[config.mk]
export PLATFORM = asap7
export DESIGN_NAME = irq_event_coalescer
export DESIGN_NICKNAME = d
export VERILOG_FILES = /design/src/rtl/irq_event_coalescer.sv
export SDC_FILE = /design/constraint.sdc
export NUM_CORES = 1
export LEC_CHECK = 0
export ABC_AREA = 1
export BUFFER_PORTS_ARGS = -buffer_cell BUFx2_ASAP7_75t_R
export CORE_MARGIN = 1.5
export CORE_UTILIZATION = 59
export CORNER = WC
export DETAILED_ROUTE_END_ITERATION = 6
export PLACE_DENSITY = 0.81
export SYNTH_ARGS = -nofsm -noshare
export SYNTH_HDL_FRONTEND = slang
export SYNTH_SLANG_ARGS = --single-unit
export TNS_END_PERCENT = 1
[constraint.sdc]
# times in ps, capacitances in fF
create_clock -name clk_i -period 1330 [get_ports clk_i]
set_input_delay 332.5 -clock clk_i [delete_from_list [all_inputs] [get_ports clk_i]]
set_output_delay 332.5 -clock clk_i [all_outputs]
set_load 2 [all_outputs]
[src/rtl/irq_event_coalescer.sv]
// irq_event_coalescer: edge-detects raw event levels, keeps a sticky W1C status
// register, and coalesces detections (count threshold / timeout / hold-off)
// into a one-cycle pulse vector for the IRQ generator status input.
module irq_event_coalescer #(
  parameter int STATUS_W = 32,
  parameter int CNT_W    = 8,
  parameter int TMR_W    = 16
) (
  input  logic                clk_i,
  input  logic                arst_i,
  input  logic                enable_i,
  input  logic [1:0]          edge_mode_i,
  input  logic [STATUS_W-1:0] event_i,
  input  logic [CNT_W-1:0]    thresh_i,
  input  logic [TMR_W-1:0]    timeout_i,
  input  logic [TMR_W-1:0]    holdoff_i,
  input  logic                status_wr_i,
  input  logic [STATUS_W-1:0] status_w1c_i,
  output logic [STATUS_W-1:0] status_o,
  output logic [STATUS_W-1:0] pulse_o,
  output logic                pending_o,
  output logic [1:0]          state_o
);

  typedef enum logic [1:0] {IDLE = 2'd0, ACCUM = 2'd1, HOLDOFF = 2'd2} state_e;

  state_e              state_q, state_d;
  logic [STATUS_W-1:0] prev_q, prev_d;
  logic [STATUS_W-1:0] status_q, status_d;
  logic [STATUS_W-1:0] pulse_q, pulse_d;
  logic [STATUS_W-1:0] acc_q, acc_d;
  logic [CNT_W-1:0]    cnt_q, cnt_d;
  logic [TMR_W-1:0]    tmr_q, tmr_d;
  logic [TMR_W-1:0]    hcnt_q, hcnt_d;
  logic                pending_q, pending_d;

  logic [STATUS_W-1:0] det, acc_n;
  logic [CNT_W-1:0]    cnt_n, eff_thr;
  logic                any_det, flush;

  // Edge/level detection against the previous-cycle event levels.
  always_comb begin
    det = '0;
    if (enable_i) begin
      unique case (edge_mode_i)
        2'd0: det = event_i & ~prev_q;
        2'd1: det = ~event_i & prev_q;
        2'd2: det = event_i ^ prev_q;
        default: det = event_i;
      endcase
    end
  end

  assign any_det = |det;
  assign acc_n   = acc_q | det;
  // Counts detection cycles, not bits; sticks at all-ones.
  assign cnt_n   = (any_det && (cnt_q != '1)) ? cnt_q + CNT_W'(1) : cnt_q;
  assign eff_thr = (thresh_i == '0) ? CNT_W'(1) : thresh_i;

  // Next-state: status, coalescing FSM, accumulator and counters.
  always_comb begin
    prev_d    = event_i;
    status_d  = (status_q & ~(status_wr_i ? status_w1c_i : '0)) | det;
    state_d   = state_q;
    acc_d     = acc_q;
    cnt_d     = cnt_q;
    tmr_d     = tmr_q;
    hcnt_d    = hcnt_q;
    pulse_d   = '0;
    flush     = 1'b0;

    if (!enable_i) begin
      state_d = IDLE;
      acc_d   = '0;
      cnt_d   = '0;
      tmr_d   = '0;
      hcnt_d  = '0;
    end else begin
      unique case (state_q)
        IDLE: begin
          if (any_det) begin
            if (cnt_n >= eff_thr) begin
              flush = 1'b1;
            end else begin
              state_d = ACCUM;
              acc_d   = acc_n;
              cnt_d   = cnt_n;
              tmr_d   = timeout_i;
            end
          end
        end
        ACCUM: begin
          if ((cnt_n >= eff_thr) || ((timeout_i != '0) && (tmr_q == TMR_W'(1)))) begin
            flush = 1'b1;
          end else begin
            acc_d = acc_n;
            cnt_d = cnt_n;
            tmr_d = (tmr_q != '0) ? tmr_q - TMR_W'(1) : tmr_q;
          end
        end
        HOLDOFF: begin
          // Keep collecting; the held bits go out once hold-off ends.
          acc_d  = acc_n;
          cnt_d  = cnt_n;
          hcnt_d = (hcnt_q != '0) ? hcnt_q - TMR_W'(1) : hcnt_q;
          if (hcnt_q <= TMR_W'(1)) begin
            state_d = (acc_n != '0) ? ACCUM : IDLE;
            tmr_d   = timeout_i;
          end
        end
        default: state_d = IDLE;
      endcase

      // Flush takes this cycle's detections too, so nothing is dropped.
      if (flush) begin
        pulse_d = acc_n;
        acc_d   = '0;
        cnt_d   = '0;
        if (holdoff_i != '0) begin
          state_d = HOLDOFF;
          hcnt_d  = holdoff_i;
        end else begin
          state_d = IDLE;
        end
      end
    end

    pending_d = |acc_d;
  end

  // State registers with asynchronous active-high reset.
  always_ff @(posedge clk_i or posedge arst_i) begin
    if (arst_i) begin
      state_q   <= IDLE;
      prev_q    <= '0;
      status_q  <= '0;
      pulse_q   <= '0;
      acc_q     <= '0;
      cnt_q     <= '0;
      tmr_q     <= '0;
      hcnt_q    <= '0;
      pending_q <= 1'b0;
    end else begin
      state_q   <= state_d;
      prev_q    <= prev_d;
      status_q  <= status_d;
      pulse_q   <= pulse_d;
      acc_q     <= acc_d;
      cnt_q     <= cnt_d;
      tmr_q     <= tmr_d;
      hcnt_q    <= hcnt_d;
      pending_q <= pending_d;
    end
  end

  assign status_o  = status_q;
  assign pulse_o   = pulse_q;
  assign pending_o = pending_q;
  assign state_o   = state_q;

endmodule

==> results of run 1 <==
final cells by class:
cell class / instances / share of cell area [%]
repair buffers: 218 / 8.061
well taps: 126 / 1.804
flip-flops and latches: 171 / 31.83
tie cells: 171 / 3.672
multi-input cells: 968 / 47.80
clock buffers: 20 / 1.890
inverters: 180 / 3.937
clock inverters: 12 / 1.009
metrics by stage:
stage / total power (uW) / utilization [%] / std cells / setup TNS, ps
floorplan: 189.0 / - / 1559 / 0
global placement: 208.2 / 67.49 / 1834 / -1.452
detailed placement: 209.1 / 67.49 / 1834 / -154.4
CTS: 309.7 / 69.51 / 1866 / 0
global route: 319.4 / 69.51 / 1866 / 0
finish: 309.4 / 69.51 / 1866 / 0
state kept, by name, summed over array words and instances (netlist names), 2 cells and up:
| name | cells |
|---|---|
| acc_q | 32 |
| prev_q | 32 |
| pulse_o | 32 |
| status_o | 32 |
| hcnt_q | 16 |
| tmr_q | 16 |
| cnt_q | 8 |
| state_o | 2 |
layer usage:
metal	share of wire, %	up-vias	wire length (um)	GRT usage, %
M2	34	7262	1341	26.77
M3	49	969	1955	23.72
M7	0.050	-	2	0.05498
M5	4.0	5	159	3.081
M6	0.15	2	6	0
M4	13	140	505	3.342
M1	-	5026	-	-
power breakdown:
part / internal, uW / switching [uW] / total [uW]
sequential: 96.1 / 8.91 / 105
clock: 51.4 / 49.7 / 101
combinational: 43.3 / 58.0 / 103
total: 191 / 117 / 309
placed cells by master (no fill, tap or decap), types with 2 or more instances in the layout:
cell type / count
TIEHIx1: 171
INVx1: 174
DFFASRHQNx1: 171
OAI21x1: 138
BUFx4: 2
AND2x2: 88
AND4x1: 10
BUFx3: 6
BUFx10: 18
AND3x1: 24
XOR2x2: 16
OA211x2: 14
BUFx6f: 5
XNOR2x2: 4
INVx4: 6
AOI211x1: 3
INVx2: 3
AOI21x1: 56
OR4x1: 12
NAND3x1: 19
CKINVDCx5p33: 4
AO21x1: 87
OAI22x1: 6
OA21x2: 64
NAND2x1: 127
NAND2x2: 2
AND5x1: 8
AO32x1: 16
OR3x1: 19
AOI22x1: 5
NOR3x1: 7
BUFx2: 206
INVx3: 3
NOR2x1: 214
NOR2x2: 3
OR2x2: 23
worst paths after layout:
path	end	slack (ps)	cells past startpoint
worst min register to register	status_o[1]$_DFF_PP0_	82	1
max in group asynchronous	acc_q[20]$_DFF_PP0_	842	3
worst min-delay path	status_o[1]$_DFF_PP0_	82	1
min in group asynchronous	hcnt_q[5]$_DFF_PP0_	257	2
worst max register to register	pending_o$_DFF_PP0_	270	23
worst max-delay path	pending_o$_DFF_PP0_	86	27
logic make-up (layout without fill, tap and decap cells):
kind of cell / after synthesis / in the layout
simple gates: 557 / 557
compound gates: 391 / 391
buf+inv: 249 / 430
flops: 171 / 171
xor+xnor: 20 / 20
other cells: 1 / 171
cells in the mapped netlist:
cell         count  area share [%]
BUFx6f           8            0.66
AND2x2          88             4.4
OA21x2          64             3.7
INVx1          177             4.4
OR3x1           19            0.94
XOR2x2          16             1.5
NAND2x2          2            0.17
AOI211x1         3            0.30
AND4x1          10            0.58
AO221x1          1           0.083
OAI22x1          6            0.50
AND5x1           8            0.53
BUFx3            5            0.25
OR4x1           12            0.70
AO32x1          16             1.1
BUFx5            2            0.13
NOR3x1           7            0.64
INVx2            1           0.033
TIEHIx1          1           0.025
OR2x2           23             1.1
NOR2x2           3            0.25
NOR2x1         214              11
OAI21x1        138             9.1
NAND3x1         19             1.7
DFFASRHQNx1    171              37
AOI22x1          5            0.41
OA211x2         14            0.93
INVx3            2           0.083
AND3x1          24             1.2
BUFx2           53             2.2
NAND2x1        127             6.3
XNOR2x2          4            0.36
BUFx4f           1           0.066
AO21x1          88             4.4
OR5x1            1           0.066
AOI21x1         56             3.7
==> impl_metrics.tcl, run 1 <==
set metrics [dict create \
    synth_area_um2 176.0 \
    pin_count 177 \
    clockBufferDepth 2 \
    cp_top_delay_family "simple AND/OR/NAND/NOR gates" \
    filler_instances 1587 \
    detailed_routing_iterations_pass_1 4 \
    synth_xor_area_share_pct 1.823 \
    critPathRequiredTime_ps 1417 \
    total_half_perimeter_wirelength_after_legalization_and_detailed_placement_um 3105 \
    holdCritPathClass "flip-flop to flip-flop" \
    die-area_um2 410.8 \
    period_minus_slack_ps 1244 \
    clock_tree_from_tritoncts "built" \
    initial_utilization_pct 60.05 \
    total_number_of_vias 13400 \
    drt-total-wl_um 3971 \
    first_global_vias 12410 \
    hold_buf_count_cts 0 \
    insertion_delay_ps 130 \
    start_kind "input pin" \
    critical_path.startpoint "edge_mode_i[0]" \
    unique_masters_post_synth 36 \
    power.density_nw_per_um2 1519 \
    relSlewSlack_pct 23.69 \
    max_freq_mhz 803.9 \
    final_critical_path_setup_slack_ps 86.12 \
    grt_usage_pct 11.66 \
    r2r-start "cnt_q[0]$_DFFE_PP0P_" \
    post_cts_resize_count 0 \
    outcome "completed" \
    cp_slowest_cell "NOR3x1" \
    cts_made_buffers 17 \
    drcViolationCount 0 \
    routed_via_density 7.183 \
    gp_routability_congestion 0.5877 \
    tritoncts_num_sinks 171 \
    drv_cap 0 \
    grt_pass1_wl_um 6232 \
    postCtsSetupBuffers 0 \
    setup-violations-final 0 \
    hold_path_start "status_o[1]$_DFF_PP0_" \
    pin_count_of_the_biggest_net_entering_global_routing 75 \
    stdcell_area_um2 203.7 \
    final-seq-area_um2 64.82 \
    htree_num_levels 4 \
    whs_ps 82.30 \
    n_antenna_cell 0 \
    clk_pin_slew_ps 25 \
    avgSynthCellArea_um2 0.1267 \
    synthSimpleGateAreaFrac_pct 29.27 \
    timing.setup.critical_path_class "input pin to flip-flop" \
    cp-end-kind "flip-flop" \
    crit_arrival_ps 1331 \
    yosysWarningCount 1 \
    post-place-ws_ps -28.42 \
    die_height_um 20.27 \
    drive_above_1_share_pct 27.07 \
    cpPeakStageDelay_ps 95 \
    area_delta_synth_final_pct 15.74 \
    synth_adder_area_share_pct 0 \
    dr.first_iter.drc_count 253 \
    area_of_combinational_cells_with_multiple_inputs_um2 97.35 \
    rows 63 \
    route.antenna.remaining_nets 0 \
    globalRoute.totalOverflow 0 \
    synth_compound_area_share_pct 24.23 \
    synth_comb_area_leader "simple AND/OR/NAND/NOR gates" \
    synth_cells 1389 \
    yosys_register_bits 171 \
    fin_worst_skew_ps 10.24 \
    cp_max_fo 13 \
    tightest_slew_ps 244.2 \
    yosysSeqAreaShare_pct 36.84 \
    final-hold-violation-count 0 \
    core_um2 293.0 \
    post-route-period-util_pct 93.53 \
    clock_tree.root_cell "BUFx4" \
    drt-wirelength-per-cell_um 2.128 \
    peakVddDrop_uv 983.7 \
    rsz0062_at_grt "no" \
    slew_limit_fails 0 \
    die_w_um 20.27 \
    cp.buffers_inverters 6 \
    finish.net_count 1837 \
    buffer_ports.inserted 176 \
    power.leakage_uw 2.045 \
    placed_cell_area_um2 197.8 \
]
Power figures use the tool's default switching activity.
==> run 2, diff against run 1 <==
--- a/config.mk
+++ b/config.mk
@@ -7,6 +7,7 @@
 export LEC_CHECK = 0
 export ABC_AREA = 1
 export BUFFER_PORTS_ARGS = -buffer_cell BUFx2_ASAP7_75t_R
+export CORE_ASPECT_RATIO = 0.8
 export CORE_MARGIN = 1.5
 export CORE_UTILIZATION = 59
 export CORNER = WC
==> impl_metrics.tcl, run 2 (synthesis results as in run 1) <==
set metrics [dict create \
    outcome "completed" \
    post_cts_resize_count 0 \
    globalRoute.totalOverflow 0 \
    drt-total-wl_um 4100 \
    power.leakage_uw 2.049 \
    cpPeakStageDelay_ps 84 \
    switching_power_uw 115.2 \
    rsz0062_at_grt "no" \
    sw_frac_of_total_pct 37.27 \
    pin_count_of_the_biggest_net_entering_global_routing 89 \
    cp_max_fo 14 \
    placed_cell_area_um2 197.4 \
    start_kind "input pin" \
    slew_limit_fails 0 \
    postCtsSetupBuffers 0 \
    first_global_vias 12080 \
    clock_tree_from_tritoncts "built" \
    detailed_routing_iterations_pass_1 4 \
    rows 56 \
    crit_arrival_ps 1328 \
    pin_count 177 \
    timing.critical_path.mode_cell "NOR2x1" \
    die-area_um2 411.5 \
    cp-end-kind "flip-flop" \
    drcViolationCount 0 \
    clk_pin_slew_ps 27 \
    cp_slowest_cell "BUFx2" \
    drive_above_1_share_pct 27.03 \
    setup-violations-final 0 \
    drt-wirelength-per-cell_um 2.215 \
    gp_routability_congestion 0.5741 \
    initial_utilization_pct 60.37 \
    total_half_perimeter_wirelength_after_legalization_and_detailed_placement_um 3191 \
    whs_ps 82.59 \
    clock_tree.root_cell "BUFx4" \
    dr.first_iter.drc_count 265 \
    routed_via_density 7.287 \
    buffer_ports.inserted 176 \
    clockPowerShare_pct 32.5 \
    htree_num_levels 4 \
    n_antenna_cell 0 \
    post-place-ws_ps -10.77 \
    peakVddDrop_uv 863.9 \
    comb_power_share_pct 33.5 \
    stdcell_area_um2 202.9 \
    tightest_slew_ps 259.6 \
    final-hold-violation-count 0 \
    power_frac_seq_pct 34.1 \
    die_w_um 22.31 \
    period_minus_slack_ps 1239 \
    core_um2 291.5 \
    die_height_um 18.45 \
    most_frequent_cells_in_the_layout "NOR2x1 (214), BUFx2 (205), INVx1 (174), DFFASRHQNx1 (171), TIEHIx1 (171)" \
    final_critical_path_setup_slack_ps 90.77 \
    clockBufferDepth 2 \
    insertion_delay_ps 129 \
    power.density_nw_per_um2 1524 \
    internal_power_uw 191.8 \
    post-route-period-util_pct 93.18 \
    drv_cap 0 \
    critPathRequiredTime_ps 1418 \
    hold_buf_count_cts 0 \
    grt_usage_pct 11.91 \
    timing.setup.critical_path_class "input pin to flip-flop" \
    area_delta_synth_final_pct 15.29 \
    total_number_of_vias 13490 \
    max_freq_mhz 807.0 \
    holdCritPathClass "flip-flop to flip-flop" \
    post_route_setup_tns_ps 0 \
    dp_cells 1819 \
    final_common_cell "NOR2x1" \
    fin_worst_skew_ps 9.163 \
    tritoncts_num_sinks 171 \
    finish.net_count 1836 \
    cts_made_buffers 17 \
    relSlewSlack_pct 18.87 \
    route.antenna.remaining_nets 0 \
    fin_cells 1851 \
    grt_pass1_wl_um 6423 \
]
[run 2: path summary, 6_finish.rpt]
| kind | startpoint | end | slack [ps] | depth (start not counted) |
|---|---|---|---|---|
| max in group asynchronous | arst_i | status_o[25]$_DFF_PP0_ | 850 | 3 |
| worst max register to register | cnt_q[0]$_DFFE_PP0P_ | pending_o$_DFF_PP0_ | 277 | 23 |
| min in group asynchronous | arst_i | pulse_o[11]$_DFF_PP0_ | 248 | 2 |
| worst min register to register | status_o[18]$_DFF_PP0_ | status_o[18]$_DFF_PP0_ | 83 | 1 |
| worst min-delay path | status_o[18]$_DFF_PP0_ | status_o[18]$_DFF_PP0_ | 83 | 1 |
| worst max-delay path | edge_mode_i[0] | pending_o$_DFF_PP0_ | 91 | 26 |
[run 2: metrics by stage]
step                      utilization [%]  power (uW)
after floorplan                         -       189.0
after global placement              67.73       208.6
after detailed placement            67.73       209.6
after CTS                           69.60       308.8
after global routing                69.60       318.8
final                               69.60       309.1
[run 2: routing by layer]
metal / vias up / wire (um) / global-route usage, %
M6: 0 / 0 / 0
M1: 5024 / - / -
M3: 1117 / 1925 / 22.64
M7: - / 0 / 0
M2: 7197 / 1458 / 29.24
M4: 148 / 567 / 3.621
M5: 2 / 149 / 3.039
[run 2: layout make-up]
type	count	area (um^2)
Sequential cell	171	64.82
Fill cell	1540	88.62
Clock inverter	11	1.414
Tie cell	171	7.480
Timing Repair Buffer	217	16.49
Clock buffer	21	4.024
Inverter	180	8.019
Multi-Input combinational cell	968	97.35
Tap cell	112	3.266
[run 2: worst max-delay path, delay by kind of cell]
family	cells	cell delay (ps)
AOI/OAI and AO/OA	6	197
xor gates and xnor gates	1	64
buffers and inverters	5	301
and+or+nand+nor	14	421
[run 2: power by group through the flow]
stage / Combinational, uW / Sequential, uW / Clock [uW]
floorplan: 82.9 / 106 / 0
CTS: 103 / 105 / 101
finish: 103 / 105 / 100
detailed placement: 103 / 107 / 0
global route: 108 / 106 / 105
global placement: 102 / 107 / 0
==> run 3, diff against run 2 <==
--- a/config.mk
+++ b/config.mk
@@ -12,6 +12,7 @@
 export CORE_UTILIZATION = 59
 export CORNER = WC
 export DETAILED_ROUTE_END_ITERATION = 6
+export MAX_ROUTING_LAYER = M5
 export PLACE_DENSITY = 0.81
 export SYNTH_ARGS = -nofsm -noshare
 export SYNTH_HDL_FRONTEND = slang
==> impl_metrics.tcl, run 3 (synthesis results as in run 1) <==
set metrics [dict create \
    die_w_um 22.31 \
    area_delta_synth_final_pct 15.04 \
    outcome "completed" \
    relSlewSlack_pct 16.82 \
    cp-end-kind "flip-flop" \
    final-hold-violation-count 0 \
    tightest_slew_ps 266.2 \
    drive_above_1_share_pct 26.99 \
    dr.first_iter.drc_count 311 \
    most_frequent_cells_in_the_layout "NOR2x1 (214), BUFx2 (206), INVx1 (174), DFFASRHQNx1 (171), TIEHIx1 (171)" \
    power.density_nw_per_um2 1529 \
    setup-violations-final 0 \
    worst_hold_path.num_cells 1 \
    postLayoutCoreUtil_pct 69.45 \
    r2r_setup_slack_ps 281 \
    final-seq-area_um2 64.82 \
    clockBufferDepth 2 \
    final_common_cell "NOR2x1" \
    drcViolationCount 0 \
    first_global_vias 12100 \
    globalRoute.totalOverflow 0 \
    htree_num_levels 4 \
    drv_cap 0 \
    insertion_delay_ps 129 \
    clock_tree.root_cell "BUFx4" \
    design_power_total_uw 309.6 \
    pin_count 177 \
    timing.critical_path.cells "BUFx2, BUFx2, XOR2x2, BUFx2, AOI21x1, OAI21x1, NOR2x1, NAND2x1, NOR2x2, AOI21x1, BUFx2, NAND2x1, NAND3x1, NAND2x1, NOR2x1, NAND2x1, OAI21x1, NAND2x2, INVx3, NOR2x2, AOI21x1, INVx3, NAND3x1, OA211x2" \
    cp.buffers_inverters 6 \
    route.antenna.remaining_nets 0 \
    buffer_ports.inserted 176 \
    total_half_perimeter_wirelength_after_legalization_and_detailed_placement_um 3196 \
    whs_endpoint "status_o[16]$_DFF_PP0_" \
    critPathRequiredTime_ps 1417 \
    die_height_um 18.45 \
    grt_usage_pct 15.63 \
    hold_path_start "status_o[16]$_DFF_PP0_" \
    post-route-period-util_pct 92.72 \
    holdCritPathClass "flip-flop to flip-flop" \
    die-area_um2 411.5 \
    finish.net_count 1836 \
    detailed_routing_iterations_pass_1 5 \
    drt-total-wl_um 4093 \
    rsz0062_at_grt "no" \
    peakVddDrop_uv 812.6 \
    hold_buf_count_cts 0 \
    total_number_of_vias 13590 \
    drt-wirelength-per-cell_um 2.212 \
    rows 56 \
    core_um2 291.5 \
    rr_endpoint "hcnt_q[10]$_DFF_PP0_" \
    slew_limit_fails 0 \
    critical_path_cell_count 24 \
    timing.setup.critical_path_class "input pin to flip-flop" \
    period_minus_slack_ps 1233 \
    cp_slowest_cell "AOI21x1" \
    initial_utilization_pct 60.37 \
    n_antenna_cell 0 \
    routed_via_density 7.344 \
    max_freq_mhz 810.9 \
    start_kind "input pin" \
    area_of_combinational_cells_with_multiple_inputs_um2 97.35 \
    tritoncts_num_sinks 171 \
    post_cts_resize_count 0 \
    pin_count_of_the_biggest_net_entering_global_routing 89 \
    fin_worst_skew_ps 9.131 \
    clock_tree_from_tritoncts "built" \
    register_to_register_path_depth 21 \
    gp_routability_congestion 0.6439 \
    cpPeakStageDelay_ps 75 \
    power.leakage_uw 2.049 \
    filler_instances 1599 \
    grt_pass1_wl_um 6430 \
    cts_made_buffers 17 \
    crit_arrival_ps 1320 \
    cp_top_delay_family "simple AND/OR/NAND/NOR gates" \
    postCtsSetupBuffers 0 \
    r2r-start "cnt_q[0]$_DFFE_PP0P_" \
    clk_pin_slew_ps 27 \
    cp_max_fo 16 \
]
## run 3: cell types whose count changed in the layout (fill, tap and decap cells not counted)
cell / change
BUFx10: +1
BUFx2: +1
CKINVDCx5p33: -2
INVx3: -1
## run 3: layer usage
layer	routed length [um]	share of wire, %	global-route usage (%)
M7	0	0	-
M5	153	3.7	3.156
M6	0	0	-
M4	533	13	3.473
M2	1487	36	29.72
M3	1919	47	22.65
## run 3: how the worst max path moves through the flow
stage	end	slack, ps	start
2_1_floorplan	hcnt_q[14]$_DFF_PP0_	110	edge_mode_i[1]
3_3_place_gp	pending_o$_DFF_PP0_	12	edge_mode_i[0]
3_5_place_dp	pending_o$_DFF_PP0_	-6	edge_mode_i[0]
4_1_cts	hcnt_q[10]$_DFF_PP0_	111	edge_mode_i[0]
5_1_grt	hcnt_q[10]$_DFF_PP0_	62	edge_mode_i[1]
6_report	hcnt_q[10]$_DFF_PP0_	97	edge_mode_i[0]
## run 3: power by group
| part | total [uW] | leakage [uW] | internal [uW] | switching, uW |
|---|---|---|---|---|
| sequential | 105 | 0.370 | 96.2 | 8.74 |
| clock | 101 | 0.0988 | 54.3 | 46.2 |
| combinational | 104 | 1.58 | 43.2 | 58.9 |
## run 3: final cells by class
cell class | count | share of cell area [%]
sequential | 171 | 32.02
multi-input combinational | 968 | 48.09
timing repair buffer | 217 | 8.146
inverter | 180 | 3.961
tap | 112 | 1.613
clock buffer | 23 | 2.125
tie | 171 | 3.695
clock inverter | 8 | 0.3457
## run 3: per-stage QoR
step | setup WS, ps | hold WS [ps] | instance area, um^2 | TNS [ps] | instances
3_3_place_gp | 11.87 | 81.68 | 197.4 | 0 | 1819
4_1_cts | 111.1 | 81.87 | 202.4 | 0 | 1850
2_1_floorplan | 110.3 | 79.33 | 183.4 | 0 | 1559
6_report | 96.84 | 81.28 | 202.4 | 0 | 1850
5_1_grt | 62.16 | 84.14 | 202.4 | 0 | 1850
3_5_place_dp | -6.491 | 82.08 | 197.4 | -11.41 | 1819
